<file path="src/rtl/video_pkg.sv">
// Shared types and helpers for the video test-pattern source.
package video_pkg;

  typedef enum logic [1:0] {
    ST_IDLE   = 2'd0,
    ST_ACTIVE = 2'd1,
    ST_HBLANK = 2'd2,
    ST_VBLANK = 2'd3
  } state_e;

  typedef enum logic [1:0] {
    PAT_HRAMP   = 2'd0,
    PAT_VRAMP   = 2'd1,
    PAT_CHECKER = 2'd2,
    PAT_SOLID   = 2'd3
  } pattern_e;

  // Number of beats that make up one line.
  function automatic int beats_per_line(input int width, input int samples_per_clock);
    return width / samples_per_clock;
  endfunction

  // Width of a counter that must hold values 0..n-1 (never narrower than 1 bit).
  function automatic int cnt_width(input int n);
    return (n > 1) ? $clog2(n) : 1;
  endfunction

endpackage

</file>
<file path="src/rtl/video_pattern_pixel.sv">
// One pixel of the test pattern, computed purely from coordinates and settings.
// The checkerboard uses bit 3 of x and y, so DATA_WIDTH must be at least 4.
module video_pattern_pixel
  import video_pkg::*;
#(
  parameter int CHANNELS   = 3,
  parameter int DATA_WIDTH = 8
) (
  input  logic [DATA_WIDTH-1:0]          x,
  input  logic [DATA_WIDTH-1:0]          y,
  input  pattern_e                       pattern,
  input  logic [CHANNELS*DATA_WIDTH-1:0] fill_color,
  input  logic                           frame_parity,
  output logic [CHANNELS*DATA_WIDTH-1:0] pixel
);

  logic [DATA_WIDTH-1:0] v;

  // Pick the component value for the selected pattern and replicate it per channel.
  always_comb begin
    v     = '0;
    pixel = '0;
    case (pattern)
      PAT_HRAMP: begin
        v     = x;
        pixel = {CHANNELS{v}};
      end
      PAT_VRAMP: begin
        v     = y;
        pixel = {CHANNELS{v}};
      end
      PAT_CHECKER: begin
        v     = (x[3] ^ y[3] ^ frame_parity) ? '1 : '0;
        pixel = {CHANNELS{v}};
      end
      PAT_SOLID: begin
        pixel = fill_color;
      end
      default: begin
        pixel = '0;
      end
    endcase
  end

endmodule

</file>
<file path="src/rtl/video_pattern_src.sv">
// AXI4-Stream video test-pattern source: fixed-size frames with programmable
// horizontal and vertical blanking, pattern settings latched at frame start.
//
// state   | meaning
// IDLE    | waiting for enable, no output
// ACTIVE  | driving pixel beats (tvalid high)
// HBLANK  | H_GAP idle cycles between lines
// VBLANK  | V_GAP idle cycles after a frame, then restart or stop
module video_pattern_src
  import video_pkg::*;
#(
  parameter int NEW_WIDTH             = 64,
  parameter int NEW_HEIGHT            = 128,
  parameter int MAX_SAMPLES_PER_CLOCK = 4,
  parameter int CHANNELS              = 3,
  parameter int DATA_WIDTH            = 8,
  parameter int H_GAP                 = 4,
  parameter int V_GAP                 = 16
) (
  input  logic                                                s_axis_video_aclk,
  input  logic                                                s_axis_video_aresetn,
  input  logic                                                enable,
  input  logic [1:0]                                          pattern_sel,
  input  logic [DATA_WIDTH*CHANNELS-1:0]                      fill_color,
  output logic [DATA_WIDTH*CHANNELS*MAX_SAMPLES_PER_CLOCK-1:0] VIDEO_IN_tdata,
  output logic                                                VIDEO_IN_tvalid,
  input  logic                                                VIDEO_IN_tready,
  output logic                                                VIDEO_IN_tuser,
  output logic                                                VIDEO_IN_tlast,
  output logic [15:0]                                         frame_count,
  output logic                                                busy
);

  localparam int BPL   = beats_per_line(NEW_WIDTH, MAX_SAMPLES_PER_CLOCK);
  localparam int XW    = cnt_width(BPL);
  localparam int YW    = cnt_width(NEW_HEIGHT);
  localparam int GAP_W = cnt_width((H_GAP > V_GAP) ? H_GAP : V_GAP);
  localparam int PW    = CHANNELS * DATA_WIDTH;

  state_e                state_q, state_d;
  logic [XW-1:0]         x_beat_q, x_beat_d;
  logic [YW-1:0]         y_q, y_d;
  logic [GAP_W-1:0]      gap_cnt_q, gap_cnt_d;
  pattern_e              pat_q, pat_d;
  logic [PW-1:0]         fill_q, fill_d;
  logic [15:0]           frame_count_q, frame_count_d;
  logic                  run_ok_q, run_ok_d;

  logic                  xfer;
  logic                  last_beat;
  logic                  last_line;
  logic                  latch_cfg;
  logic [PW*MAX_SAMPLES_PER_CLOCK-1:0] beat_pix;

  assign xfer      = (state_q == ST_ACTIVE) && VIDEO_IN_tready;
  assign last_beat = (x_beat_q == XW'(BPL - 1));
  assign last_line = (y_q == YW'(NEW_HEIGHT - 1));

  // State and datapath registers; reset returns everything to an empty IDLE.
  always_ff @(posedge s_axis_video_aclk or negedge s_axis_video_aresetn) begin
    if (!s_axis_video_aresetn) begin
      state_q       <= ST_IDLE;
      x_beat_q      <= '0;
      y_q           <= '0;
      gap_cnt_q     <= '0;
      pat_q         <= PAT_HRAMP;
      fill_q        <= '0;
      frame_count_q <= '0;
      run_ok_q      <= 1'b0;
    end else begin
      state_q       <= state_d;
      x_beat_q      <= x_beat_d;
      y_q           <= y_d;
      gap_cnt_q     <= gap_cnt_d;
      pat_q         <= pat_d;
      fill_q        <= fill_d;
      frame_count_q <= frame_count_d;
      run_ok_q      <= run_ok_d;
    end
  end

  // Next-state logic: beat/line stepping, blanking down-counters, config latch.
  // run_ok holds off the first frame for one edge so reset release is clean.
  always_comb begin
    state_d       = state_q;
    x_beat_d      = x_beat_q;
    y_d           = y_q;
    gap_cnt_d     = gap_cnt_q;
    frame_count_d = frame_count_q;
    run_ok_d      = 1'b1;
    latch_cfg     = 1'b0;

    case (state_q)
      ST_IDLE: begin
        if (enable && run_ok_q) begin
          state_d   = ST_ACTIVE;
          x_beat_d  = '0;
          y_d       = '0;
          latch_cfg = 1'b1;
        end
      end
      ST_ACTIVE: begin
        if (xfer) begin
          if (!last_beat) begin
            x_beat_d = x_beat_q + XW'(1);
          end else begin
            x_beat_d = '0;
            if (!last_line) begin
              y_d = y_q + YW'(1);
              if (H_GAP != 0) begin
                state_d   = ST_HBLANK;
                gap_cnt_d = GAP_W'(H_GAP - 1);
              end
            end else begin
              y_d           = '0;
              frame_count_d = frame_count_q + 16'd1;
              if (V_GAP != 0) begin
                state_d   = ST_VBLANK;
                gap_cnt_d = GAP_W'(V_GAP - 1);
              end else if (enable) begin
                latch_cfg = 1'b1;
              end else begin
                state_d = ST_IDLE;
              end
            end
          end
        end
      end
      ST_HBLANK: begin
        if (gap_cnt_q == '0) begin
          state_d = ST_ACTIVE;
        end else begin
          gap_cnt_d = gap_cnt_q - GAP_W'(1);
        end
      end
      ST_VBLANK: begin
        if (gap_cnt_q == '0) begin
          if (enable) begin
            state_d   = ST_ACTIVE;
            latch_cfg = 1'b1;
          end else begin
            state_d = ST_IDLE;
          end
        end else begin
          gap_cnt_d = gap_cnt_q - GAP_W'(1);
        end
      end
      default: begin
        state_d = ST_IDLE;
      end
    endcase

    pat_d  = latch_cfg ? pattern_e'(pattern_sel) : pat_q;
    fill_d = latch_cfg ? fill_color : fill_q;
  end

  // Sample k is pixel x_beat*N + (N-1-k), so the leftmost pixel lands in the top slice.
  for (genvar k = 0; k < MAX_SAMPLES_PER_CLOCK; k++) begin : g_pix
    logic [DATA_WIDTH-1:0] px_x;
    logic [PW-1:0]         pix;

    assign px_x = DATA_WIDTH'(32'(x_beat_q) * 32'(MAX_SAMPLES_PER_CLOCK)
                              + 32'(MAX_SAMPLES_PER_CLOCK - 1 - k));

    video_pattern_pixel #(
      .CHANNELS   (CHANNELS),
      .DATA_WIDTH (DATA_WIDTH)
    ) u_pix (
      .x            (px_x),
      .y            (DATA_WIDTH'(y_q)),
      .pattern      (pat_q),
      .fill_color   (fill_q),
      .frame_parity (frame_count_q[0]),
      .pixel        (pix)
    );

    assign beat_pix[(k+1)*PW-1 -: PW] = pix;
  end

  // Outputs decode from registered state only, so reset clears them immediately.
  always_comb begin
    VIDEO_IN_tvalid = (state_q == ST_ACTIVE);
    VIDEO_IN_tuser  = VIDEO_IN_tvalid && (x_beat_q == '0) && (y_q == '0);
    VIDEO_IN_tlast  = VIDEO_IN_tvalid && last_beat;
    VIDEO_IN_tdata  = VIDEO_IN_tvalid ? beat_pix : '0;
    busy            = (state_q != ST_IDLE);
    frame_count     = frame_count_q;
  end

endmodule
</file>
<file path="config.mk">
export PLATFORM = ihp-sg13g2
export DESIGN_NAME = video_pattern_src
export DESIGN_NICKNAME = d
export VERILOG_FILES = /design/src/rtl/video_pkg.sv /design/src/rtl/video_pattern_pixel.sv /design/src/rtl/video_pattern_src.sv
export SDC_FILE = /design/constraint.sdc
export NUM_CORES = 1
export LEC_CHECK = 0
export BUFFER_PORTS_ARGS = -buffer_cell sg13g2_buf_2
export CORE_ASPECT_RATIO = 1.5
export CORE_MARGIN = 20
export CORE_UTILIZATION = 55
export CTS_BUF_LIST = sg13g2_buf_16
export DETAILED_ROUTE_END_ITERATION = 7
export GPL_TIMING_DRIVEN = 0
export PLACE_DENSITY = 0.95
export SETUP_SLACK_MARGIN = 0.15
export SYNTH_ARGS = -nofsm -noshare
export SYNTH_HDL_FRONTEND = slang
export SYNTH_SLANG_ARGS = --single-unit
</file>
<file path="constraint.sdc">
create_clock -name s_axis_video_aclk -period 3.03 [get_ports s_axis_video_aclk]
set_input_delay 0.303 -clock s_axis_video_aclk [delete_from_list [all_inputs] [get_ports s_axis_video_aclk]]
set_output_delay 0.303 -clock s_axis_video_aclk [all_outputs]
set_load 0.02 [all_outputs]
</file>
== Yosys cells after proc, flatten, opt, wreduce, memory -nomap -nowiden ==
Cells that the tools add are included.
Word-level totals
  bits in registers: 60
  word-level logic and storage cells: 91
Operators by class
  add/sub/neg operators: 7
  equal/unequal tests: 14
  mux-type cells: 35
  bitwise gates (word level): 8
  reductions and logical operators: 19
Operators with widths (count)
  24-bit one-hot mux with 4 select lines: 4
  96-bit two-way mux: 1
  8-bit two-way mux: 4
  4-bit two-way mux: 7
  7-bit two-way mux: 4
  16-bit by 1-bit adder with 16-bit output (second input constant): 1
  4-bit one-hot mux with 2 select lines: 2
  6-bit by 2-bit adder with 7-bit output (second input constant): 2
  7-bit one-hot mux with 2 select lines: 1
  4-bit AND reduction: 3
  2-bit two-way mux: 5
  2-bit == test (second input constant): 4
  4-bit logical NOT: 2
  2-bit inequality test (second input constant): 4
  2-bit one-hot mux with 4 select lines: 1
  1-bit bitwise XOR: 8
  6-bit by 1-bit adder with 7-bit output (second input constant): 1
  7-bit by 1-bit adder with 7-bit output (second input constant): 1
  7-bit == test (second input constant): 1
  7-bit logical NOT: 1
  2-bit nonzero test: 3
  1-bit logical AND: 5
  1-bit two-way mux: 5
  5-bit AND reduction: 1
  9 further kinds: 12

== Depth between registers and ports, before layout ==
Gate-level depths: netlist of the first run.
  depth in word-level cells: 6
  gate-level depth with buffers: 8
  mapped depth without buffers: 5

== By module ==
Synthesis of the first run repeated with hierarchy kept, for this count alone.
Unflattened totals
  cell total of the unflattened synthesis: 659
  area total of the unflattened synthesis: 9496.8 um^2
Modules (own cells, without submodules)
  video_pattern_src: times used 1, cells each 355, area an instance 6016.4 um^2, sequential area each 2939.3 um^2
  video_pattern_pixel: times used 4, cells each 76, area an instance 870.1 um^2, sequential area each 0.0 um^2

== Worst setup path before layout of the first run ==
No wires, ideal clock.
  kind: register to output
  from: register frame_count_q[0] (netlist: frame_count[0])
  to: output port VIDEO_IN_tdata[38]
  arrival time: 1295 ps
  required time: 2727 ps
  setup slack: 1432 ps
  cell stages (with the launch flop): 8
  path buffers: 3
  path through: dfrbpq_1 > buf_2 > xnor2_1 > xnor2_1 > nand2_1 > buf_1 > a21oi_1 > buf_1
Between the ends
  word-level cells in the longest chain between the ends: 4
Ends and longest elaborated chain
  from (decl): RTL line video_pattern_src.sv:46  | logic [15:0] frame_count_q, frame_count_d;
  from (signal assigned): RTL line video_pattern_src.sv:77  | frame_count_q <= frame_count_d;
  1-bit bitwise XOR: RTL line video_pattern_pixel.sv:33  | v = (x[3] ^ y[3] ^ frame_parity) ? '1 : '0;
  8-bit two-way mux: RTL line video_pattern_pixel.sv:33
  24-bit one-hot mux with 4 select lines: RTL line video_pattern_pixel.sv:23  | case (pattern)
  96-bit two-way mux: RTL line video_pattern_src.sv:185  | VIDEO_IN_tdata = VIDEO_IN_tvalid ? beat_pix : '0;
  to (decl): RTL line video_pattern_src.sv:25  | output logic [DATA_WIDTH*CHANNELS*MAX_SAMPLES_PER_CLOCK-1:0] VIDEO_IN_tdata,
No other way between the ends.

== Worst setup path in the final report of the first run ==
  from: register pat_q[1]
  to: output port VIDEO_IN_tdata[61]
Between the ends
  word-level cells in the longest chain between the ends: 3
  elaborated cells on any way between the ends: 6
  classes of those cells: 3 x eq/ne; 2 x mux; 1 x reduce/logical
Ends and longest elaborated chain
  from (decl): RTL line video_pattern_src.sv:44  | pattern_e pat_q, pat_d;
  from (signal assigned): RTL line video_pattern_src.sv:75  | pat_q <= pat_d;
  2-bit == test, or another cell as far along: RTL line video_pattern_pixel.sv:23
  24-bit one-hot mux with 4 select lines (*): RTL line video_pattern_pixel.sv:23
  96-bit two-way mux (*): RTL line video_pattern_src.sv:185
Every way passes the cells marked *; elsewhere a longest branch is shown, timed or not.

==> results.md, run 1 <==
* Clock-pin slew on the worst setup and hold paths at approximately 0.020 ns
* Part of the cycle the worst path needs at between 80% and 90%
* Die width at roughly 130 um
* Cell type with the highest aggregate area in the netlist: sg13g2_dfrbpq_1
* Total die area at 22,300 um^2
* Category of the most critical setup path: reg2out
* Synth unique cells at 31
* Worst path cell trace: buf_1 -> buf_1 -> inv_1 -> buf_2 -> buf_1 -> nor2_1 -> buf_1 -> buf_1 -> nand2_1 -> a21oi_1 -> buf_1 -> buf_2
* Starting Density at between 50 and 60%
* Area of the placeable core at 11,400 um^2
* Biggest cell delay along the critical path at between 0.2 and 0.3 ns
* Number of iterations in the first detailed-routing pass at 4
* Worst slew margin at between 80% and 90%
* Slowest cell on the critical path: sg13g2_nor2_1
* Number of hold-repair buffers added at the cts stage at 0
* Die Y at approximately 170 um
* Largest clock skew in the final design at 0.0117 ns
* Data arrival time of the worst path at approximately 2.2 ns
* RD Place Congestion at roughly 0.50
* TritonCTS buffer count at 17
* Via count of the first global-routing pass at ~3,800
* Total global routing overflow at 0
* Share of cells above drive strength 1 at 28.0%
* Final setup violation count at 0
* NumNets Final at 650
* Wire length of the first global-routing pass at between 20,000 and 30,000 um
* TritonCTS clock tree: built
* Terminus of the critical flop-to-flop path: fill_q[9]
* Flop and latch count out of synthesis at 60
* Number of port buffers at roughly 150
* Setup TNS at 0 ns
* Initial antenna violation count at 0
* Number of max-capacitance violations reported at 0
* Standard-cell row count at 34
* Number of levels in the clock H-tree at 4
* Required time at the endpoint of the critical path at ~2.7 ns
* Share of synthesized area occupied by flip-flops and latches at between 40 and 50%
* Path depth of the worst reg2reg path at 8
* Reg-to-reg slack, setup at roughly 1.2 ns
* Number of diodes at 0
* WHS Endpoint: fill_q[17]
* Area of the mapped netlist at approximately 6500 um^2
* Class of the worst hold path: in2reg
* Crit. End Element: output pin
* Least-Margin Pin Slew at approximately 0.32 ns
* Final period demand of the worst path at ~2.5 ns
* Type of element launching the critical path: register
* Routed wirelength normalized by instance count at ~33 um
* Setup Buffers After CTS at 0
* Pin count of the biggest net entering global routing at 17
* Clk Tree Root Cell: sg13g2_buf_16
* Pins over their fanout limit at 1
* Top cell type's share of synthesized area at between 40% and 50%
* Yosys synthesis warning count at 1
* Iteration-0 DRC count of the detailed router at approximately 330
* Clock latency of the later-clocked register in the worst-skew pair at around 0.21 ns
* Cells after Synth at approximately 420
* Leading post-synthesis cells by cell area: sg13g2_dfrbpq_1 45%, sg13g2_buf_1 9.2%, sg13g2_mux2_1 8.4%
* Beginning of the worst register-to-register path: state_q[1]
* Crit-path most repeated cell: sg13g2_buf_1
* Well-tap cell count at 0
* Detail Route Antenna Nets at 0
* I/O pin count at between 100 and 150
* Post-DP HPWL at 14,700 um
* Average size of a mapped cell at between 15 and 20 um^2
* Achievable Freq at roughly 400 MHz
* Violations in the final reports: fanout limit
* Fill cells at ~420
* Highest net fanout along the worst path at 8
* Hold path depth at 2
* Total GRT Usage at around an eighth
* Area Overhead vs Synth at 36.3%
* Via density per instance at around 6.6
* Number of remaining DRC errors at 0
* Resize count post-CTS at 0
* Final Max Tran Viols at 0
* Hold wc startpoint: fill_color[17]
* Count of clock tree sinks at 60
* Status: complete, but fails checks
* Net count after synthesis at about 450
* Number of hold-slack violations in the final timing report at 0
* Total vias in the final route at a little over 4,000
* Final wirelength at around 21,000 um
* Buffers from clock root to sink, at most at 2
* Setup repair after global routing missed its margin: no
==> cell families (layout without fill, tap and decap cells) <==
group	Yosys count	count (layout)	share of synthesized area, %
muxes	31	31	8.68
and+or+nand+nor	129	129	18.5
other	1	1	0.112
DFF	60	60	45.2
buffers and inverters	99	300	10.9
AOI/OAI and AO/OA	82	82	12.4
xor gates and xnor gates	19	19	4.24
==> registers in the layout (all words and copies together) (netlist names) <==
register	flops
y_q	7
fill_q	24
gap_cnt_q	4
state_q	2
pat_q	2
frame_count	16
run_ok_q	1
x_beat_q	4
==> worst max path at each step <==
| stage | to | slack, ns | startpoint | cells past startpoint |
|---|---|---|---|---|
| global route | VIDEO_IN_tdata[39] | 0.37 | pat_q[1] | 12 |
| CTS | VIDEO_IN_tdata[61] | 0.55 | pat_q[1] | 12 |
| global placement | VIDEO_IN_tdata[39] | 1.29 | frame_count[0] | 8 |
| detailed placement | VIDEO_IN_tdata[94] | 0.98 | frame_count[0] | 11 |
| finish | VIDEO_IN_tdata[61] | 0.51 | pat_q[1] | 12 |
| floorplan | VIDEO_IN_tdata[38] | 1.43 | frame_count[0] | 7 |
==> per-stage QoR <==
step                      cell area, um^2  utilization [%]  hold WS [ns]  instances  setup slack, ns
final                                8870             78.1         0.276        622            0.506
after global routing                 8870             78.1         0.270        622            0.366
after CTS                            8860             78.0         0.269        621            0.551
after detailed placement             8070             71.1         0.283        600            0.977
after global placement               7820             68.9         0.272        566             1.29
after floorplan                      6500                -         0.271        421             1.43
==> routing by layer <==
layer | part of all wire, % | wire [um] | track usage [%]
Metal2 | 49 | 10200 | 32.8
Metal3 | 39 | 8070 | 16.3
Metal4 | 12 | 2520 | 2.48
Metal5 | 0.17 | 36 | 0
==> cells in the mapped netlist (all sizes together) <==
| master | instances |
|---|---|
| nand2 | 25 |
| mux2 | 31 |
| xor2 | 1 |
| buf | 88 |
| a21o | 3 |
| a22oi | 7 |
| nand3 | 13 |
| nor3 | 3 |
| dfrbpq | 60 |
| and2 | 18 |
| or2 | 9 |
| inv | 11 |
| and3 | 3 |
| nand3b | 6 |
| o21ai | 25 |
| nand2b | 11 |
| nor2b | 3 |
| or3 | 1 |
| a21oi | 40 |
| xnor2 | 18 |
| tiehi | 1 |
| a221oi | 7 |
| nand4 | 15 |
| or4 | 2 |
| nor4 | 4 |
| nor2 | 16 |
==> layout by cell type (no fill, tap or decap), drive strengths merged, types with 9 or more instances in the layout <==
master,netlist,final
nand3,13,13
or2,9,9
nand2b,11,11
a21oi,40,40
and2,18,18
nor2,16,16
mux2,31,31
nand4,15,15
dfrbpq,60,60
xnor2,18,18
buf,88,285
inv,11,15
o21ai,25,25
nand2,25,25
==> worst max-delay path, delay by kind of cell (launching register included) <==
family / cells / cell delay [ns]
buf+inv: 9 / 1.28
simple gates: 2 / 0.38
compound gates: 1 / 0.18
flops: 1 / 0.17
==> final cells by class <==
cell class | count | area (um^2) | share of cell area (%)
buffer | 88 | 650 | 7.33
clock buffer | 17 | 771 | 8.70
clock inverter | 4 | 21.8 | 0.246
inverter | 11 | 59.9 | 0.675
multi-input combinational | 261 | 2850 | 32.1
sequential | 60 | 2940 | 33.2
tie | 1 | 7.26 | 0.0819
timing repair buffer | 180 | 1570 | 17.7
Power of run 1 is not shown: default switching activity piles up to over one toggle a cycle in this logic, so the estimate is an artifact.
==> run 2: changes to the inputs <==
ABC_AREA = 1   (was default)
CORE_UTILIZATION = 45   (was 55)
PLACE_DENSITY = 0.9   (was 0.95)
clock period = 2.29 ns   (was 3.03 ns; I/O delays follow)
==> run 2 against run 1 <==
The run still ends with fanout limit unresolved. Flip-flop and latch count did not move. Sequential share of layout area rose by 2.4 points. Die area rose by 9.4%. Global-route usage fell by 3.6 points. Routed wire length fell by 24%. Worst setup slack got worse by 0.13 ns. Non-clock buffer count fell by 28. First-iteration DRC count fell by 20%. Via count fell by 21%. Area after synthesis fell by 7.5%. Register-to-register slack got worse by 0.66 ns. Critical endpoint is now VIDEO_IN_tdata[25]. Critical path depth fell by 2.
==> results.md, run 2 <==
* Status: complete, but fails checks
* Violations in the final reports: fanout limit
* Dominant cell by count in the synthesized netlist: sg13g2_buf_1
* Least-Margin Pin Slew at 0.283 ns (-0.0329 ns)
* Metal4 usage in global routing at 0.322% (-2.2 points)
* Switching power total at about 2000 uW
* Area of the placeable core at 12,800 um^2 (+13%)
* Number of hold-repair buffers added at the cts stage at 0 (unchanged)
* Seq. cell area at 2940 um^2 (unchanged)
* Setup repair after global routing missed its margin: no
* Switching part of the total power at 34.0%
* Total GRT Usage at 8.87% (-3.6 points)
* Setup Buffers After CTS at 0 (unchanged)
* Count of clock tree sinks at 60 (unchanged)
* Share of synthesized area occupied by flip-flops and latches at 48.9% (+3.7 points)
* Number of hold-slack violations in the final timing report at 0 (unchanged)
* Well-tap cell count at 0 (unchanged)
* Wire length of the first global-routing pass at 23,200 um (-22%)
* Metal3 layer usage reported by global route at 11.6% (-4.7 points)
* Area of the mapped netlist at 6010 um^2 (-7.5%)
* Number of remaining DRC errors at 0 (unchanged)
* Yosys synthesis warning count at 1 (unchanged)
* Achievable Freq at between 500 and 600 MHz
* Detail Route Antenna Nets at 0 (unchanged)
* Number of port buffers at 145 (unchanged)
* Most used DFF post-synth: sg13g2_dfrbpq_1
* Total die area at 24,400 um^2 (+9.4%)
* Synth unique cells at 26 (-16%)
* Pin count of the biggest net entering global routing at 17 (unchanged)
* TritonCTS buffer count at 17 (unchanged)
* Largest clock skew in the final design at 0.00649 ns (-0.00520 ns)
* RD Place Congestion at 0.529 (+5.5%)
* Die Y at 182 um (+4.9%)
* Clk Tree Root Cell: sg13g2_buf_16
* Final setup violation count at 0 (unchanged)
* Fill cells at 621 (+46%)
* Initial antenna violation count at 0 (unchanged)
* Metal2 track demand over resource in global routing at 25.2% (-7.6 points)
* DP Area at 7470 um^2 (-7.4%)
* Net count after synthesis at 433 (-4.0%)
* Final Hold Slack at 0.195 ns (-0.0807 ns)
* Fraction of power consumed by the clock network at 25.3%
* Class of the worst hold path: in2reg
* Standard-cell row count at 36 (+5.9%)
* Highest net fanout along the worst path at 8 (unchanged)
* Most frequent cells in the layout: 148 x sg13g2_buf_2, 92 x sg13g2_buf_1, 60 x sg13g2_dfrbpq_1
* Part of the cycle the worst path needs at 83.6%
* Clock-pin slew on the worst setup and hold paths at 0.02 ns (about the same)
* Most flops, register: fill_q
* Tot Pwr at 5780 uW
* Number of max-capacitance violations reported at 0 (unchanged)
* Max FFs per register at 24 (unchanged)
* Final wirelength at 15,800 um (-24%)
* Final period demand of the worst path at around 1.9 ns
* Leading post-synthesis cells by cell area: sg13g2_dfrbpq_1 49%, sg13g2_buf_1 8.8%, sg13g2_mux2_1 7.5%
* TritonCTS clock tree: built
* Cell type with the highest aggregate area in the netlist: sg13g2_dfrbpq_1
* Via density per instance at 5.49 (-17%)
* Share of cells above drive strength 1 at 31.1% (+3.1 points)
* Number of iterations in the first detailed-routing pass at 4 (unchanged)
* Type of element launching the critical path: register
* Most common library cell in the layout ignoring fill and taps: sg13g2_buf_2
* Area Overhead vs Synth at 37.3%
* Top cell type's share of synthesized area at 48.9% (+3.7 points)
* Die width at 134 um (+4.4%)
* Required time at the endpoint of the critical path at 2.06 ns (-0.67 ns)
* Starting Density at 47.0% (-10 points)
* Part of the power in registers at 34.1%
* Routed wirelength normalized by instance count at 26.8 um (-20%)
* Area used by multi-input combinational logic at 2280 um^2 (-20%)
* Setup TNS at 0 ns (unchanged)
* Data arrival time of the worst path at 1.69 ns (-0.53 ns)
* Post-route cell area at 8260 um^2 (-6.8%)
* Clock latency of the later-clocked register in the worst-skew pair at 0.21 ns (about the same)
* Flop and latch count out of synthesis at 60 (unchanged)
* Max IR drop VDD at around 11 mV
* Cells after Synth at 403 (-4.3%)
* Category of the most critical setup path: reg2out
* Worst slew margin at 88.7% (+1.3 points)
* Buffers from clock root to sink, at most at 2 (unchanged)
* Final Max Tran Viols at 0 (unchanged)
* NumNets Final at 616 (-5.2%)
* Post-DP HPWL at 13,100 um (-11%)
* Power density normalized to cell area at 700 nW/um^2
* Average size of a mapped cell at 14.9 um^2 (-3.4%)
* Number of levels in the clock H-tree at 4 (unchanged)
* Leakage at 0.352 uW
* Crit. End Element: output pin
* Global-route layer with the greatest usage: Metal2
* Via count of the first global-routing pass at 3,135 (-18%)
* Iteration-0 DRC count of the detailed router at 264 (-20%)
* I/O pin count at 146 (unchanged)
* Resize count post-CTS at 0 (unchanged)
* Total vias in the final route at 3,227 (-21%)
* Pins over their fanout limit at 1 (unchanged)
* Number of diodes at 0 (unchanged)
* Comb pwr share at approximately two fifths
* Most numerous cell types in the synthesized netlist: 73 x sg13g2_buf_1, 60 x sg13g2_dfrbpq_1, 40 x sg13g2_nor2_1
* Total global routing overflow at 0 (unchanged)
* Cell Int Power at 3810 uW
-- run 2: changes by cell type after synthesis, sizes merged, moves of 10 or more --
| cell | previous run | this run |
|---|---|---|
| nand4 | 15 | 5 |
| inv | 11 | 42 |
| buf | 88 | 76 |
| and2 | 18 | 0 |
| nor3 | 3 | 16 |
| nand2 | 25 | 37 |
| nor2 | 16 | 46 |
-- run 2: final cells by class --
class | count | share of cell area [%]
tie | 1 | 0.0879
inverter | 42 | 2.83
clock buffer | 17 | 9.33
timing repair buffer | 164 | 17.6
buffer | 76 | 6.74
sequential | 60 | 35.6
clock inverter | 4 | 0.264
multi-input combinational | 224 | 27.6
-- run 2: per-layer routing --
layer   vias to the layer above  routed length (um)  share of wire, %
Metal5                        -                  28              0.18
Metal4                        3                 559               3.5
Metal3                       96                6120                39
Metal2                     1466                9050                57
Metal1                     1662                   -                 -
-- run 2: final timing paths --
kind	to	slack, ns	depth (start not counted)	from
setup / recovery	VIDEO_IN_tdata[25]	0.37	10	y_q[3]
hold / removal	pat_q[0]	0.20	3	pattern_sel[0]
setup reg to reg	fill_q[19]	0.52	10	state_q[1]
hold reg to reg	frame_count[10]	0.29	1	frame_count[10]
max in group asynchronous	pat_q[0]	1.32	4	s_axis_video_aresetn
min in group asynchronous	state_q[1]	0.34	2	s_axis_video_aresetn
-- run 2: critical path, cell delays in order, from the launching register on --
cell and delay (ns):
sg13g2_dfrbpq_1 0.24, sg13g2_xor2_1 0.16, sg13g2_nand2b_1 0.09, sg13g2_nand4_1 0.10, sg13g2_buf_1 0.13, sg13g2_buf_1 0.15
sg13g2_o21ai_1 0.16, sg13g2_a21oi_1 0.10, sg13g2_o21ai_1 0.15, sg13g2_buf_1 0.10, sg13g2_buf_2 0.10
-- run 2: per-stage QoR --
step / setup WS (ns) / instances / util, %
after floorplan: 0.880 / 403 / -
after global placement: 0.760 / 548 / 57.3
after detailed placement: 0.533 / 567 / 58.3
after CTS: 0.392 / 588 / 64.5
after global routing: 0.225 / 588 / 64.5
final: 0.375 / 588 / 64.5
-- run 2: kinds of logic after synthesis --
| kind of cell | count (synthesis) | share of synthesized area (%) |
|---|---|---|
| buffers and inverters | 118 | 13.2 |
| flip-flops | 60 | 48.9 |
| multiplexers | 25 | 7.54 |
| other | 1 | 0.121 |
| AO/OA/AOI/OAI | 54 | 8.20 |
| AND/OR/NAND/NOR | 132 | 19.0 |
| XOR/XNOR | 13 | 3.14 |
-- run 2: power by group through the flow --
stage               clock network, uW  logic (uW)  registers (uW)
global route                     1520        2520            1990
finish                           1460        2350            1970
detailed placement                  0        2320            1980
floorplan                           0        1390            1930
global placement                    0        2200            1960
CTS                              1470        2350            1970
No activity file was read; power rests on OpenSTA's default activity.
==> run 3: changes to the inputs <==
clock period = 1.55 ns   (was 2.29 ns; I/O delays follow)
==> run 3 against run 2 <==
The run ends with fanout limit, setup timing unresolved. Sequential power grew 54%. Global-route usage grew 3.5 points. Register-to-register slack lost 0.53 ns. Combinational power grew to 2.7 times the previous value. Worst setup slack lost 0.83 ns. Critical endpoint is now VIDEO_IN_tdata[41].
==> results.md, run 3 (same netlist as run 2, synthesis figures left out) <==
* Pin count of the biggest net entering global routing at 17 (unchanged)
* Path depth of the worst reg2reg path at 11 (+1)
* Pins over their fanout limit at 1 (unchanged)
* Final Max Tran Viols at 0 (unchanged)
* Well-tap cell count at 0 (unchanged)
* Initial antenna violation count at 0 (unchanged)
* Number of iterations in the first detailed-routing pass at 5 (+1)
* Hold path depth at 2 (-1)
* Tot Pwr at 11,700 uW (+100%)
* Part of the cycle the worst path needs at 130%
* Achievable Freq at 498 MHz
* Max IR drop VDD at 7.38 mV (-30%)
* Die Y at 182 um (unchanged)
* Starting Density at 47.0% (unchanged)
* Max FFs per register at 24 (unchanged)
* Area Overhead vs Synth at 75.4%
* Area of the placeable core at 12,800 um^2 (unchanged)
* Worst slew margin at 88.4% (-0.33 points)
* Total GRT Usage at 12.4% (+3.5 points)
* Clock-pin slew on the worst setup and hold paths at 0.02 ns (about the same)
* Wire length of the first global-routing pass at 31,900 um (+37%)
* Total global routing overflow at 0 (unchanged)
* Biggest cell delay along the critical path at 0.26 ns (+0.02 ns)
* Status: complete, but fails checks
* NumNets Final at 684 (+11%)
* Post-DP HPWL at 13,100 um (unchanged)
* Post-layout worst setup margin at -0.459 ns (-0.833 ns)
* Category of the most critical setup path: reg2out
* Final wirelength at 26,900 um (+71%)
* Final core occ at 82.4% (+18 points)
* Class of the worst hold path: in2reg
* Number of port buffers at 145 (unchanged)
* Largest clock skew in the final design at 0.00920 ns (+0.00272 ns)
* TritonCTS clock tree: built
* Number of diodes at 0 (unchanged)
* Number of max-capacitance violations reported at 0 (unchanged)
* Number of hold-slack violations in the final timing report at 0 (unchanged)
* Beginning of the worst register-to-register path: y_q[1]
* Clk Tree Root Cell: sg13g2_buf_16
* Setup repair after global routing missed its margin: yes
* Highest net fanout along the worst path at 5 (-3)
* Detail Route Antenna Nets at 0 (unchanged)
* TritonCTS buffer count at 17 (unchanged)
* Hold wc startpoint: fill_color[1]
* Leakage at 0.301 uW (-15%)
* Largest delay share family, worst path: buffers and inverters
* Via count of the first global-routing pass at 3,815 (+22%)
* Fill cells at 346 (-44%)
* Count of clock tree sinks at 60 (unchanged)
* Final period demand of the worst path at 2.01 ns
* Number of levels in the clock H-tree at 4 (unchanged)
* Power density normalized to cell area at 1110 nW/um^2 (+59%)
* Routed wirelength normalized by instance count at 41.1 um (+53%)
* Data arrival time of the worst path at 1.85 ns (+0.16 ns)
* Required time at the endpoint of the critical path at 1.39 ns (-0.67 ns)
* Most common library cell in the layout ignoring fill and taps: sg13g2_buf_2
* Least-Margin Pin Slew at 0.291 ns (+0.00840 ns)
* Iteration-0 DRC count of the detailed router at 503 (+91%)
* I/O pin count at 146 (unchanged)
* Number of remaining DRC errors at 0 (unchanged)
* Total vias in the final route at 4,404 (+36%)
* Most flops, register: fill_q
* Terminus of the critical flop-to-flop path: frame_count[3]
* Final setup violation count at 97 (+97)
* WHS Endpoint: fill_q[1]
* Worst path cell trace: inv_1 -> nor2_1 -> inv_1 -> o21ai_1 -> buf_1 -> a21oi_2 -> o21ai_1 -> buf_2 -> buf_8
* Via density per instance at 6.71 (+22%)
* Setup TNS at -26.35 ns (-26.35 ns)
* Clock latency of the later-clocked register in the worst-skew pair at 0.22 ns (about the same)
* Standard-cell row count at 36 (unchanged)
* Most frequent cells in the layout: 153 x sg13g2_buf_2, 90 x sg13g2_buf_8, 59 x sg13g2_buf_1
* Critical path buffer and inverter count at 5 (+1)
* Crit. End Element: output pin
* Violations in the final reports: fanout limit, setup timing
* Die width at 134 um (unchanged)
* Number of hold-repair buffers added at the cts stage at 0 (unchanged)
* RD Place Congestion at 0.529 (unchanged)
* Slowest cell on the critical path: sg13g2_nor2_1
* Post-route cell area at 10,500 um^2 (+28%)
* DP Area at 7470 um^2 (unchanged)
* Share of cells above drive strength 1 at 53.5% (+22 points)
* Reg-to-reg slack, setup at -0.01 ns (-0.53 ns)
* Total die area at 24,400 um^2 (unchanged)
* Buffers from clock root to sink, at most at 2 (unchanged)
* Type of element launching the critical path: register
## run 3: how the worst max path moves through the flow
stage                    start            endpoint  slack [ns]  depth (start not counted)
CTS                     y_q[3]  VIDEO_IN_tdata[25]       -0.05                         10
global placement        y_q[3]  VIDEO_IN_tdata[64]        0.09                          9
detailed placement  state_q[1]          fill_q[19]       -0.18                         10
finish                pat_q[0]  VIDEO_IN_tdata[41]       -0.46                          9
global route          pat_q[0]   VIDEO_IN_tdata[0]       -0.55                          9
floorplan           state_q[0]     frame_count[15]        0.19                          9
## run 3: per-stage QoR
step / hold slack, ns / worst slack [ns] / instances
6_report: 0.142 / -0.459 / 656
5_1_grt: 0.126 / -0.545 / 656
4_1_cts: 0.110 / -0.0513 / 607
3_5_place_dp: 0.288 / -0.184 / 567
3_3_place_gp: 0.283 / 0.0943 / 548
2_1_floorplan: 0.252 / 0.189 / 403
## run 3: routing by layer
layer / vias to the layer above / wire length (um) / track usage, %
Metal3: 454 / 9230 / 14.6
Metal2: 2112 / 12600 / 34.0
Metal5: - / 142 / 0
Metal4: 28 / 4980 / 3.56
Metal1: 1810 / - / -
## run 3: final cells by class
class                           count  area (um^2)  area share [%]
Clock inverter                      4         21.8           0.206
Buffer                             76          680            6.45
Sequential cell                    60         2950            28.0
Tie cell                            1         7.26          0.0688
Multi-Input combinational cell    224         2510            23.8
Clock buffer                       17          771            7.31
Inverter                           42          252            2.39
Timing Repair Buffer              232         3350            31.7
## run 3: what timing repair did
item                       4_1_cts  5_1_grt
pin swaps                       23       48
setup endpoints to repair      125      139
gates resized for setup        186       69
setup buffers                   19       49
hold endpoints to repair         0        0
## run 3: power by group
| group | switching, uW | total [uW] | internal [uW] |
|---|---|---|---|
| Clock | 655 | 2240 | 1590 |
| Sequential | 310 | 3030 | 2720 |
| Combinational | 3200 | 6450 | 3250 |
| Total | 4170 | 11700 | 7560 |
